--- src/rtl/collatz_pkg.sv ---
// Shared types and helpers for the Collatz engine.
package collatz_pkg;

  typedef enum logic [1:0] {
    StIdle,
    StRun,
    StFin
  } state_e;

  typedef struct packed {
    logic ovf;
    logic tmo;
    logic zro;
  } status_t;

  // Largest step limit that still leaves headroom for a +2 increment.
  function automatic int unsigned max_steps_for(input int unsigned kw);
    return (32'd1 << kw) - 32'd2;
  endfunction

endpackage

--- src/rtl/collatz_if.sv ---
// Start/result bundle of the Collatz engine; the peak signal exists only with COLLATZ_PEAK_EN.
interface collatz_if #(
  parameter int unsigned WIDTH = 16,
  parameter int unsigned KW    = 20
);
  logic             st;
  logic [WIDTH-1:0] co;
  logic [WIDTH-1:0] x;
  logic [KW-1:0]    k;
  logic             bs;
  logic             done;
  logic             ovf;
  logic             tmo;
  logic             zro;
`ifdef COLLATZ_PEAK_EN
  logic [WIDTH-1:0] peak;

  modport master (output st, co, input x, k, bs, done, ovf, tmo, zro, peak);
  modport slave  (input st, co, output x, k, bs, done, ovf, tmo, zro, peak);
`else
  modport master (output st, co, input x, k, bs, done, ovf, tmo, zro);
  modport slave  (input st, co, output x, k, bs, done, ovf, tmo, zro);
`endif
endinterface

--- src/rtl/collatz_step.sv ---
// One combinational Collatz step: next value, step increment and overflow flag.
module collatz_step #(
  parameter int unsigned WIDTH    = 16,
  parameter int unsigned SHORTCUT = 0
) (
  input  logic [WIDTH-1:0] x_i,
  output logic [WIDTH-1:0] x_o,
  output logic [1:0]       inc_o,
  output logic             ovf_o
);

  logic [WIDTH+1:0] t3;
  logic [WIDTH+1:0] t;

  always_comb begin
    // 3x+1 needs two extra bits so overflow can be seen rather than wrapped.
    t3 = {2'b00, x_i} + {1'b0, x_i, 1'b0} + (WIDTH+2)'(1);
    t  = (SHORTCUT != 0) ? (t3 >> 1) : t3;
    if (!x_i[0]) begin
      x_o   = x_i >> 1;
      inc_o = 2'd1;
      ovf_o = 1'b0;
    end else begin
      x_o   = t[WIDTH-1:0];
      inc_o = (SHORTCUT != 0) ? 2'd2 : 2'd1;
      ovf_o = |t[WIDTH+1:WIDTH];
    end
  end

endmodule

--- src/rtl/collatz_engine.sv ---
// Collatz sequence engine: iterates one step per cycle from a seed until 1, zero, overflow or
// step limit. Define COLLATZ_PEAK_EN to add the running-maximum register and peak output.
module collatz_engine
  import collatz_pkg::*;
#(
  parameter int unsigned WIDTH     = 16,
  parameter int unsigned KW        = 20,
  parameter int unsigned MAX_STEPS = max_steps_for(KW),
  parameter int unsigned SHORTCUT  = 0
) (
  input logic      clk,
  input logic      rst_n,
  collatz_if.slave bus
);

  state_e           state_q, state_d;
  logic [WIDTH-1:0] x_q, x_d;
  logic [KW-1:0]    k_q, k_d;
  status_t          stat_q, stat_d;
  logic             upd;

  logic [WIDTH-1:0] step_x;
  logic [1:0]       step_inc;
  logic             step_ovf;
  logic             at_limit;

  collatz_step #(
    .WIDTH    (WIDTH),
    .SHORTCUT (SHORTCUT)
  ) u_step (
    .x_i   (x_q),
    .x_o   (step_x),
    .inc_o (step_inc),
    .ovf_o (step_ovf)
  );

  assign at_limit = (k_q >= KW'(MAX_STEPS));

  always_ff @(posedge clk or negedge rst_n) begin
    if (!rst_n) state_q <= StIdle;
    else        state_q <= state_d;
  end

  always_comb begin
    state_d = state_q;
    x_d     = x_q;
    k_d     = k_q;
    stat_d  = stat_q;
    upd     = 1'b0;
    unique case (state_q)
      StIdle: begin
        if (bus.st) begin
          state_d = StRun;
          x_d     = bus.co;
          k_d     = '0;
          stat_d  = '0;
        end
      end
      StRun: begin
        if (x_q == '0) begin
          stat_d.zro = 1'b1;
          state_d    = StFin;
        end else if (x_q == WIDTH'(1)) begin
          state_d = StFin;
        end else if (at_limit) begin
          stat_d.tmo = 1'b1;
          state_d    = StFin;
        end else if (step_ovf) begin
          // Overflowing step is abandoned: x and k keep their last valid values.
          stat_d.ovf = 1'b1;
          state_d    = StFin;
        end else begin
          x_d = step_x;
          k_d = k_q + KW'(step_inc);
          upd = 1'b1;
        end
      end
      StFin:   state_d = StIdle;
      default: state_d = StIdle;
    endcase
  end

  always_ff @(posedge clk or negedge rst_n) begin
    if (!rst_n) begin
      x_q    <= '0;
      k_q    <= '0;
      stat_q <= '0;
    end else begin
      x_q    <= x_d;
      k_q    <= k_d;
      stat_q <= stat_d;
    end
  end

`ifdef COLLATZ_PEAK_EN
  logic [WIDTH-1:0] peak_q, peak_d;

  always_comb begin
    peak_d = peak_q;
    if (state_q == StIdle && bus.st) peak_d = bus.co;
    else if (upd && (step_x > peak_q)) peak_d = step_x;
  end

  always_ff @(posedge clk or negedge rst_n) begin
    if (!rst_n) peak_q <= '0;
    else        peak_q <= peak_d;
  end

  assign bus.peak = peak_q;
`endif

  always_comb begin
    bus.bs   = (state_q != StIdle);
    bus.done = (state_q == StFin);
    bus.x    = x_q;
    bus.k    = k_q;
    bus.ovf  = stat_q.ovf;
    bus.tmo  = stat_q.tmo;
    bus.zro  = stat_q.zro;
  end

endmodule
--- src/flat_wrapper.sv ---
// flat-port wrapper written by rule: the top's interface ports become plain ports
module collatz_engine_flat import collatz_pkg::*;
#(
  parameter int unsigned WIDTH     = 16,
  parameter int unsigned KW        = 20,
  parameter int unsigned MAX_STEPS = max_steps_for(KW),
  parameter int unsigned SHORTCUT  = 0
)
  (clk, rst_n, bus_st, bus_co, bus_x, bus_k, bus_bs, bus_done, bus_ovf, bus_tmo, bus_zro);
  collatz_if #(.WIDTH(WIDTH), .KW(KW)) bus_i ();
  input logic clk;
  input logic rst_n;
  input wire logic [$bits(bus_i.st)-1:0] bus_st;
  input wire logic [$bits(bus_i.co)-1:0] bus_co;
  output wire logic [$bits(bus_i.x)-1:0] bus_x;
  output wire logic [$bits(bus_i.k)-1:0] bus_k;
  output wire logic [$bits(bus_i.bs)-1:0] bus_bs;
  output wire logic [$bits(bus_i.done)-1:0] bus_done;
  output wire logic [$bits(bus_i.ovf)-1:0] bus_ovf;
  output wire logic [$bits(bus_i.tmo)-1:0] bus_tmo;
  output wire logic [$bits(bus_i.zro)-1:0] bus_zro;
  assign bus_i.st = bus_st;
  assign bus_i.co = bus_co;
  assign bus_x = bus_i.x;
  assign bus_k = bus_i.k;
  assign bus_bs = bus_i.bs;
  assign bus_done = bus_i.done;
  assign bus_ovf = bus_i.ovf;
  assign bus_tmo = bus_i.tmo;
  assign bus_zro = bus_i.zro;
  collatz_engine #(.WIDTH(WIDTH), .KW(KW), .MAX_STEPS(MAX_STEPS), .SHORTCUT(SHORTCUT)) u_core (.clk(clk), .rst_n(rst_n), .bus(bus_i));
endmodule
--- config.mk ---
export PLATFORM = ihp-sg13g2
export DESIGN_NAME = collatz_engine_flat
export DESIGN_NICKNAME = d
export VERILOG_FILES = /design/src/rtl/collatz_pkg.sv /design/src/rtl/collatz_if.sv /design/src/rtl/collatz_step.sv /design/src/rtl/collatz_engine.sv /design/src/flat_wrapper.sv
export SDC_FILE = /design/constraint.sdc
export NUM_CORES = 1
export LEC_CHECK = 0
export BUFFER_PORTS_ARGS = -buffer_cell sg13g2_buf_2
export CORE_MARGIN = 24
export CORE_UTILIZATION = 45
export DETAILED_ROUTE_END_ITERATION = 7
export PLACE_DENSITY_LB_ADDON = 0.2
export SLEW_MARGIN = 15
export SYNTH_ARGS = -nofsm -noshare
export SYNTH_HDL_FRONTEND = slang
export SYNTH_SLANG_ARGS = --single-unit
--- constraint.sdc ---
create_clock -name clk -period 1.97 [get_ports clk]
set_input_delay 0.394 -clock clk [delete_from_list [all_inputs] [get_ports clk]]
set_output_delay 0.394 -clock clk [all_outputs]
set_load 0.01 [all_outputs]
Word level (Yosys, flattened, before mapping)
Cells that the tools add are included.
{ "classes": {"reduce_logical": 10, "add_sub_neg": 3, "n_mux": 28, "n_eq_ne": 12, "order_cmp": 1} }
{ "ops": {"columns": ["operator", "n"], "rows": [
  ["2-to-1 mux 20 bit", 5],
  ["2-to-1 mux 16 bit", 6],
  ["case mux 20 bit (2 select lines)", 1],
  ["case mux 16 bit (2 select lines)", 1],
  ["adder 20 x 1 -> 20 bit, second input constant", 1],
  ["greater-or-equal comparator 20 bit, second input constant", 1],
  ["adder 16 x 17 -> 18 bit", 1],
  ["adder 18 x 1 -> 18 bit, second input constant", 1],
  ["== test 16 x 1 -> 1 bit, second input constant", 1],
  ["logical NOT 16 bit", 1],
  ["2-to-1 mux 2 bit", 7],
  ["AND reduction 6 bit", 2],
  ["inequality test 2 bit, second input constant", 5],
  ["inequality test 2 x 1 -> 1 bit, second input constant", 3],
  ["case mux 3 bit (2 select lines)", 1],
  ["2-to-1 mux 1 bit", 5],
  ["inequality test 5 x 1 -> 1 bit, second input constant", 1],
  ["AND reduction 5 bit", 1],
  ["case mux 2 bit (2 select lines)", 1],
  ["nonzero test 2 bit", 2],
  ["2-to-1 mux 3 bit", 1],
  ["AND reduction 3 bit", 1],
  ["== test 2 x 1 -> 1 bit, second input constant", 1],
  ["== test 2 bit, second input constant", 1],
  ["other kinds (3)", 3]
]} }
{ "word_totals": {"out_inout_bits": 41, "ff_bits": 41, "inputBits": 19, "word_cells": 60} }

Depth between registers and ports, before layout
Gate-level depths: netlist (run 1).
{ "depth": {"depth_word": 9, "mapped_depth": 12, "mapped_depth_nobuf": 9} }

By module
A second synthesis (run 1) with hierarchy kept.
{ "hier_totals": {"cells_unflattened": 388, "area_unflattened_um2": 5911.0} }
{ "modules_own_cells": {"columns": ["module", "area_each_um2", "cells_per_inst", "instances", "seq_area_each_um2"], "rows": [
  ["collatz_engine", 4151.3, 230, 1, 2008.5],
  ["collatz_step", 1759.7, 158, 1, 0.0]
]} }

Least setup slack after synthesis (run 1)
OpenSTA, ideal clock, no wires.
{ "synth_timing": {"kind": "flip-flop to flip-flop", "start": "reg u_core.x_q[1] (netlist: u_core.bus.x[1])", "end": "reg u_core.k_q[12] (netlist: u_core.bus.k[12])", "path_stages_with_launch": 11, "t_arrival_ns": 1.334, "setup_ns": 0.119, "path_buffers": 3, "synth_period_minus_slack_ns": 1.453, "required_time_ns": 1.851, "slack_ns": 0.517, "cell_sequence": "dfrbpq_1 -> buf_8 -> and4_1 -> a221oi_1 -> buf_2 -> a221oi_1 -> nand2_1 -> and3_1 -> buf_2 -> a21o_1 -> a21o_1"} }
{ "synth_via": {"elab_chain_len": 6, "word_cells_on_any_way": 10, "cone_classes": "add/sub (2); eq/ne (4); mux (1); reduce/logical (3)"} }
{ "synth_rtl": {"columns": ["element", "line_no", "text"], "rows": [
  ["start: declaration", "collatz_engine.sv:17", "logic [WIDTH-1:0] x_q, x_d;"],
  ["start signal: assignment", "collatz_engine.sv:85", "x_q <= '0;"],
  ["start signal: assignment", "collatz_engine.sv:89", "x_q <= x_d;"],
  ["adder 16 x 17 -> 18 bit", "collatz_step.sv:17", "t3 = {2'b00, x_i} + {1'b0, x_i, 1'b0} + (WIDTH+2)'(1);"],
  ["adder 18 x 1 -> 18 bit", "collatz_step.sv:17", null],
  ["OR reduction 2 bit", "collatz_step.sv:26", "ovf_o = |t[WIDTH+1:WIDTH];"],
  ["2-to-1 mux 1 bit", "collatz_step.sv:19", "if (!x_i[0]) begin"],
  ["inequality test 2 bit (no line)", null, null],
  ["AND reduction 6 bit (no line) *", null, null],
  ["end signal: assignment", "collatz_engine.sv:90", "k_q <= k_d;"],
  ["end: declaration", "collatz_engine.sv:18", "logic [KW-1:0] k_q, k_d;"]
]} }
Every way passes the cells marked *; elsewhere a longest branch is shown, timed or not.
A chain may end at the register's enable or synchronous reset.

Final worst setup path (run 1)
{ "layout_timing": {"start": "reg u_core.k_q[5] (netlist: u_core.bus.k[5])", "end": "reg u_core.k_q[13] (netlist: u_core.bus.k[13])"} }
{ "layout_via": {"elab_chain_len": 6, "word_cells_on_any_way": 9, "cone_classes": "add/sub (1); order compare (1); eq/ne (1); mux (5); reduce/logical (1)"} }
{ "layout_rtl": {"columns": ["element", "line_no", "text"], "rows": [
  ["adder 20 x 1 -> 20 bit", "collatz_engine.sv:74", "k_d = k_q + KW'(step_inc);"],
  ["2-to-1 mux 20 bit", "collatz_engine.sv:68", "end else if (step_ovf) begin"],
  ["2-to-1 mux 20 bit", "collatz_engine.sv:65", "end else if (at_limit) begin"],
  ["2-to-1 mux 20 bit", "collatz_engine.sv:63", "end else if (x_q == WIDTH'(1)) begin"],
  ["2-to-1 mux 20 bit", "collatz_engine.sv:60", "if (x_q == '0) begin"],
  ["case mux 20 bit (2 select lines)", "collatz_engine.sv:50", "unique case (state_q)"]
]} }
Several ways; a longest one is shown, not always the timed one. The select of a mux whose other input is x is not followed.

==> metrics.csv, run 1 <==
metric,value,unit
fin_crit_sh,90.2,%
drv_cap,0,
io-pin-count,60,
timing.slew.headroom,86.1,%
cts_buffer_depth,2,
grt_setup_unrepaired,false,
crit_chain,nand4_1 > or4_1 > o21ai_1 > a21oi_2 > nand2_2 > buf_1 > buf_1 > a21o_1 > a21o_1,
ys_types,29,
nFillCells,694,
yosysSeqAreaShare,37.8,%
final_common_cell,buf_2,
portBuffers,59,
grt_max_degree,9,
cts_buffers,9,
die_area,24500,um^2
max_clock_freq,0.563,GHz
status,"complete, no violations",
core-area,11500,um^2
worst_setup_path_end_kind,flop,
cts_tree,built,
grt_antenna_before_repair,0,
drc,0,
critPathMaxFanout,8,
avgSynthCellArea,13.7,um^2
ant_nets,0,
dp_hpwl,9.80,mm
row_count,28,
crit_arrival,1890,ps
worstHoldPathType,flop to flop,
leakagePower,359,nW
grt_pass1_wl,19.4,mm
cp.buffers_inverters,2,
grt_pass1_vias,3050,
initial_core_util,46.3,%
cts_sinks,41,
netlist_area,5310,um^2
detail_route.vias_per_cell,6.28,
cts.clk_slew.worst_paths,50,ps
ys_ff_latch,41,
slowest_delay,270,ps
yosysWarningCount,1,
path_class,flop to flop,
clock_latency,230,ps
dr.pass1.iters,4,
syn_inst,389,
final_area,6130,um^2
drt_iter0_markers,198,
drt-total-wl,12.4,mm
crit_family,simple AND/OR/NAND/NOR gates,
peakVddDrop,0.0102,V
grtUsageTotal,6.93,%
wire_per_inst,25.6,um
synth_fp_nets,408,
min_period,1780,ps
drive_gt1_share,14.9,%
layout_common_cells,"buf_2, buf_1, o21ai_1",
pwr_density_cell,709,nW/um^2
synthToLayoutAreaGrowth,15.3,%
cts_htree_levels,3,
fin_tns_setup,0,ps
setup_viol_count_final,0,
diodes,0,
cp-start-kind,flop,
max_slew.worst_pin.slew,349,ps
slowest_stage,or4_1,
overflow,0,
ctsResizeCount,0,
ctsHoldBuffers,0,
maxSlewViolCount,0,
vias,3039,
die_h,157,um
drv_fanout,0,
placed_area,5960,um^2
finish.utilization,53.4,%
cts_root_buf,buf_4,
hold_violations,0,
cts_setup_buffers,0,
cp.required,2090,ps
fin_skew,8.71,ps
tapCellCount,0,
gp_congestion,0.478,
fp.dieW,157,um
nets,498,
yosys_most_used_dff,dfrbpq_1,
## worst min-delay path, cell delays in order (launching register included)
cell      delay (ps)
dfrbpq_1         180
inv_1             30
a22oi_1           40
## final cells by class
type / instances / area [um^2] / share of cell area, %
Clock buffer: 9 / 131 / 2.13
Sequential cell: 41 / 2010 / 32.8
Timing Repair Buffer: 109 / 900 / 14.7
Inverter: 20 / 111 / 1.81
Clock inverter: 7 / 38.1 / 0.622
Multi-Input combinational cell: 298 / 2940 / 48.0
## synth_stat cells (2+ instances only)
cell      count  share of area, %
mux2_1       10               3.4
nand2b_1     12               2.0
a22oi_1      12               2.4
or2_1         5              0.85
nand2_1      40               5.5
nor4_1        2              0.41
nand4_1      10               2.0
and4_1        2              0.55
xnor2_1      12               3.3
buf_2         9               1.5
a221oi_1      6               1.6
and2_1        9               1.5
nor2_1       28               3.8
and3_1        4              0.96
a21o_1       24               5.7
nand3_1      14               2.4
buf_1        19               2.6
dfrbpq_1     41                38
a21oi_1      37               6.3
o21ai_1      46               7.9
nor3_1       14               2.4
inv_1        19               1.9
nor2b_1       8               1.4
## cell families after synthesis
group / after synthesis / share of synthesized area [%]
and+or+nand+nor: 150 / 24.3
xor gates and xnor gates: 12 / 3.28
buffers and inverters: 50 / 6.93
muxes: 10 / 3.41
AOI/OAI and AO/OA: 126 / 24.3
DFF: 41 / 37.8
## state kept, by name, summed over array words and instances, names as in the netlist
signal,count
u_core.bus.zro,1
u_core.bus.k,20
u_core.bus.ovf,1
u_core.bus.tmo,1
u_core.bus.x,16
u_core.state_q,2
## metal layers
| metal | vias to the layer above | track usage (%) | routed length [um] |
|---|---|---|---|
| Metal5 | - | 0 | 0 |
| Metal4 | 0 | 0.169 | 470 |
| Metal3 | 84 | 10.6 | 5310 |
| Metal2 | 1375 | 17.8 | 6600 |
| Metal1 | 1580 | - | - |
## final timing paths
check | from | to | slack [ps] | depth (start not counted)
setup / recovery | u_core.bus.k[5] | u_core.bus.k[13] | 190 | 9
hold / removal | u_core.bus.ovf | u_core.bus.ovf | 290 | 2
setup reg to reg | u_core.bus.k[5] | u_core.bus.k[13] | 190 | 9
hold reg to reg | u_core.bus.ovf | u_core.bus.ovf | 290 | 2
max in group asynchronous | rst_n | u_core.bus.x[3] | 1110 | 3
min in group asynchronous | rst_n | u_core.bus.k[16] | 380 | 1
## metrics by stage
step / worst slack [ps] / cells / power, mW / hold slack (ps)
after global placement: 259 / 468 / 3.93 / 276
after detailed placement: 204 / 468 / 3.96 / 282
after CTS: 196 / 484 / 4.35 / 295
after global routing: 49.0 / 484 / 4.70 / 300
final: 193 / 484 / 4.34 / 291
after floorplan: 517 / 389 / 3.30 / 288
## report_power, final
group	switching [mW]	internal, mW	total [mW]
Clock	0.205	0.179	0.384
Sequential	0.167	1.44	1.61
Combinational	1.38	0.970	2.35
Total	1.75	2.59	4.34
(Power assumes the default switching activity.)
==> run 2: changes to the inputs <==
--- a/config.mk
+++ b/config.mk
@@ -7,7 +7,7 @@
 export LEC_CHECK = 0
 export BUFFER_PORTS_ARGS = -buffer_cell sg13g2_buf_2
 export CORE_MARGIN = 24
-export CORE_UTILIZATION = 45
+export CORE_UTILIZATION = 36
 export DETAILED_ROUTE_END_ITERATION = 7
 export PLACE_DENSITY_LB_ADDON = 0.2
 export SLEW_MARGIN = 15
==> constraint.sdc (replaced) <==
create_clock -name clk -period 2.1 [get_ports clk]
set_input_delay 0.42 -clock clk [delete_from_list [all_inputs] [get_ports clk]]
set_output_delay 0.42 -clock clk [all_outputs]
set_load 0.01 [all_outputs]
==> metrics.csv, run 2 (synthesis results as in run 1) <==
metric,value,unit
p_seq_share,37.6,%
cts_setup_buffers,0,
fin_skew,7.84,ps
power.net_switching,1.65,mW
peakVddDrop,0.00990,V
grt_max_degree,9,
drt_iter0_markers,181,
gp_congestion,0.524,
row_count,31,
cts_root_buf,buf_4,
grtUsageTotal,5.96,%
drv_fanout,0,
initial_core_util,37.3,%
dp_hpwl,10.0,mm
r2r_slack,320,ps
cts_buffer_depth,2,
fin_crit_sh,84.9,%
die_h,170,um
path_class,flop to flop,
worst_setup_path_end_kind,flop,
finish.utilization,42.6,%
ctsResizeCount,0,
clock_latency,240,ps
critPathMaxFanout,8,
ctsHoldBuffers,0,
pre_cts_ws,333,ps
cts_tree,built,
crit_arrival,1880,ps
reg2regPathDepth,9,
fin_ws,317,ps
die_area,28700,um^2
min_period,1780,ps
pwr_density_cell,669,nW/um^2
layout_common_cells,"buf_2, o21ai_1, dfrbpq_1",
max_slew.worst_pin.slew,365,ps
detail_route.vias_per_cell,6.24,
drt-metal2-wl,6.55,mm
r2r_end,u_core.bus.x[8],
drt-total-wl,12.7,mm
instances_no_fill,476,
ant_nets,0,
io-pin-count,60,
leakagePower,528,nW
worstHoldPathType,flop to flop,
nets,490,
overflow,0,
cts_buffers,9,
portBuffers,59,
placed_area,5900,um^2
drive_gt1_share,15.3,%
tapCellCount,0,
hold_violations,0,
final_common_cell,buf_2,
diodes,0,
final_area,6070,um^2
cell_internal_pwr,2.41,mW
finalPower,4.06,mW
status,"complete, no violations",
cts_sinks,41,
largest_reg_flops,20,
wl_metal3,5.86,mm
synthToLayoutAreaGrowth,14.2,%
route.metal4.wl,284,um
setup_viol_count_final,0,
wire_per_inst,26.7,um
cp.required,2200,ps
fin_tns_setup,0,ps
regToRegStartpoint,u_core.bus.k[5],
dr.pass1.iters,4,
crit_end,u_core.bus.x[8],
drc,0,
fin_hold_ws,299,ps
grt_setup_unrepaired,false,
timing.slew.headroom,85.4,%
cp-start-kind,flop,
comb_power_share,53.3,%
grt_pass1_wl,19.7,mm
cts.clk_slew.worst_paths,50,ps
cts_htree_levels,3,
drv_cap,0,
fp.dieW,170,um
p_sw_share,40.6,%
cp-startpoint,u_core.bus.k[5],
placed_cells,460,
grt_pass1_vias,3046,
routed.top_layer,Metal4,
pwr-share-clk,9.2,%
core-area,14200,um^2
vias,2972,
grt_antenna_before_repair,0,
max_clock_freq,0.561,GHz
maxSlewViolCount,0,
## run 2: metal layers
layer,track usage [%],vias to the layer above
Metal5,0,-
Metal4,0,0
Metal3,9.77,58
Metal2,14.6,1355
Metal1,-,1559
## run 2: worst min path at each step
stage                     startpoint               end  slack, ps  depth (start not counted)
global placement      u_core.bus.ovf    u_core.bus.ovf        280                          2
detailed placement    u_core.bus.ovf    u_core.bus.ovf        290                          2
finish              u_core.bus.k[19]  u_core.bus.k[19]        300                          2
global route        u_core.bus.k[19]  u_core.bus.k[19]        310                          2
floorplan             u_core.bus.ovf    u_core.bus.ovf        290                          2
CTS                   u_core.bus.ovf    u_core.bus.ovf        310                          2
## run 2: area by class of cell
type / instances / area, um^2
fill: 934 / 8160
clock buffer: 9 / 131
clock inverter: 7 / 38.1
multi-input combinational: 298 / 2940
timing repair buffer: 101 / 844
inverter: 20 / 111
sequential: 41 / 2010
## run 2: power by group through the flow
stage | clock, mW | combinational (mW) | sequential, mW
2_1_floorplan | 0 | 1.59 | 1.50
3_5_place_dp | 0 | 2.16 | 1.54
4_1_cts | 0.380 | 2.17 | 1.53
3_3_place_gp | 0 | 2.14 | 1.55
5_1_grt | 0.407 | 2.42 | 1.55
6_report | 0.372 | 2.16 | 1.53
## run 2: critical path, stage by stage (launching register included)
cell and delay (ps):
dfrbpq_1 230, nand4_1 230, or4_1 270, o21ai_1 130
a21oi_2 160, nand2_2 130, buf_1 160, buf_1 190
nor3_1 70, a221oi_1 90
==> run 3: changes to the inputs <==
--- a/config.mk
+++ b/config.mk
@@ -5,6 +5,7 @@
 export SDC_FILE = /design/constraint.sdc
 export NUM_CORES = 1
 export LEC_CHECK = 0
+export ABC_AREA = 1
 export BUFFER_PORTS_ARGS = -buffer_cell sg13g2_buf_2
 export CORE_MARGIN = 24
 export CORE_UTILIZATION = 36
==> constraint.sdc (replaced) <==
create_clock -name clk -period 1.8 [get_ports clk]
set_input_delay 0.36 -clock clk [delete_from_list [all_inputs] [get_ports clk]]
set_output_delay 0.36 -clock clk [all_outputs]
set_load 0.01 [all_outputs]
==> metrics.csv, run 3 <==
metric,value,unit
status,"complete, no violations",
leakagePower,504,nW
p_sw_share,38.0,%
crit_arrival,1850,ps
min_period,1750,ps
fin_crit_sh,97.4,%
initial_core_util,37.4,%
ys_ff_latch,41,
ys_top_cells_by_area,"dfrbpq_1, nand2_1, o21ai_1, inv_1, nand3_1",
synth.largest_area_cell,dfrbpq_1,
r2r_slack,50,ps
route.metal4.wl,307,um
p_seq_share,34.7,%
dr.pass1.iters,4,
fin_ws,47.7,ps
grtUsageTotal,5.61,%
maxSlewViolCount,0,
row_count,31,
pre_cts_ws,4.84,ps
finalPower,5.05,mW
ant_nets,0,
yosys_most_used_dff,dfrbpq_1,
max_slew.worst_pin.slew,307,ps
cts_htree_levels,3,
yosysWarningCount,1,
ys_types,25,
synthToLayoutAreaGrowth,23.9,%
layout_common_cells,"nand2_1, buf_1, buf_2",
slowest_delay,220,ps
critPathMaxFanout,8,
setup_viol_count_final,0,
hold_violations,0,
fp.dieW,170,um
crit_top_cell,nand2_2,
cell_internal_pwr,3.13,mW
worst_setup_path_end_kind,flop,
clock_latency,230,ps
grt_max_degree,9,
cts_tree,built,
path_class,flop to flop,
timing.slew.headroom,87.8,%
drc,0,
drt-metal2-wl,6.36,mm
regToRegStartpoint,u_core.bus.x[0],
yosysSeqAreaShare,37.7,%
slowest_stage,dfrbpq_2,
drv_fanout,0,
die_h,170,um
grt_pass1_vias,2982,
die_area,28800,um^2
hold_path_depth,2,
r2r_end,u_core.bus.k[13],
hold_start,u_core.bus.k[4],
nets,561,
core-area,14200,um^2
synth_common_cells,"nand2_1, o21ai_1, inv_1",
synth_fp_nets,437,
wl_metal3,5.54,mm
cts_buffer_depth,2,
cp-start-kind,flop,
synth.most_common_cell,nand2_1,
largest_reg_flops,20,
avgSynthCellArea,12.7,um^2
pwr-share-clk,8.5,%
vias,3047,
drv_cap,0,
cts.clk_slew.worst_paths,50,ps
power.net_switching,1.92,mW
worstHoldPathType,flop to flop,
crit_chain,nand2_2 > a21oi_2 > nand4_1 > nand2_2 > nand3_1 > nand2_2 > nand3_1 > nand2_2 > nand3_1 > nand2_2 > nand3_1 > nand3_1 > nand3_1 > nand2_2 > buf_8 > buf_16 > nand2_2 > o21ai_1,
final_common_cell,nand2_1,
ctsHoldBuffers,0,
syn_inst,418,
max_clock_freq,0.571,GHz
netlist_area,5330,um^2
gp_congestion,0.494,
grt_pass1_wl,18.5,mm
drt-total-wl,12.2,mm
cts_sinks,41,
fin_skew,6.06,ps
portBuffers,59,
peakVddDrop,0.0109,V
cts_root_buf,buf_4,
drt_iter0_markers,108,
fin_tns_setup,0,ps
comb_power_share,56.8,%
dp_hpwl,9.47,mm
post-synth-top-area-fraction,37.7,%
reg2regPathDepth,18,
io-pin-count,60,
wire_per_inst,22.3,um
whs_endpoint,u_core.bus.k[4],
drive_gt1_share,22.7,%
cts_buffers,9,
cp.required,1900,ps
tapCellCount,0,
grt_antenna_before_repair,0,
diodes,0,
overflow,0,
grt_setup_unrepaired,true,
detail_route.vias_per_cell,5.57,
pwr_density_cell,765,nW/um^2
## run 3: worst max-delay path, delay by kind of cell (launching register included)
kind                   cells  cell delay [ps]
buffers and inverters      2              200
AO/OA/AOI/OAI              2              140
flip-flops                 1              220
AND/OR/NAND/NOR           14             1050
## run 3: logic make-up after synthesis
family	synth area share, %
flops	37.7
simple gates	29.7
compound gates	16.2
buf+inv	12.1
xor+xnor	4.36
## run 3: routing by layer
layer	up-vias	part of all wire (%)	global-route usage [%]
Metal3	62	45	9.48
Metal2	1349	52	13.4
Metal5	-	0	0
Metal4	0	2.5	0
Metal1	1636	-	-
## run 3: layout make-up
class                      count  area, um^2
fill                         913        7630
multi-input combinational    302        2760
sequential                    41        2020
timing repair buffer         137        1380
inverter                      51         279
clock buffer                   9         131
clock inverter                 7        38.1
## run 3: worst max-delay path by stage
stage	startpoint	end	slack, ps	cells after the start
2_1_floorplan	u_core.bus.x[4]	u_core.bus.x[0]	70	17
3_3_place_gp	u_core.bus.x[4]	u_core.bus.x[6]	30	18
3_5_place_dp	u_core.bus.x[4]	u_core.bus.x[5]	5	17
4_1_cts	u_core.bus.x[0]	u_core.bus.k[13]	5	18
5_1_grt	u_core.bus.x[0]	u_core.bus.k[17]	-90	18
6_report	u_core.bus.x[0]	u_core.bus.k[13]	50	18
## run 3: power by group through the flow
stage	clock, mW	sequential (mW)	combinational, mW
after global placement	0	1.75	2.43
after floorplan	0	1.75	1.83
after global routing	0.486	1.78	3.18
final	0.428	1.76	2.87
after CTS	0.445	1.75	2.45
after detailed placement	0	1.76	2.44
## run 3: repair_timing
action / in CTS / in global routing
resized for setup: 2 / 40
cloned: 0 / 0
pin swaps: 0 / 5
setup buffers: 0 / 15
endpoints found under the setup margin: 17 / 35
## run 3: per-stage QoR
stage                     instances  hold slack, ps  cell area (um^2)  util [%]
after floorplan                 418             300              5330         -
after global placement          516             292              6070      42.6
after detailed placement        516             293              6070      42.6
after CTS                       532             307              6240      43.8
after global routing            547             316              6600      46.4
final                           547             304              6600      46.4
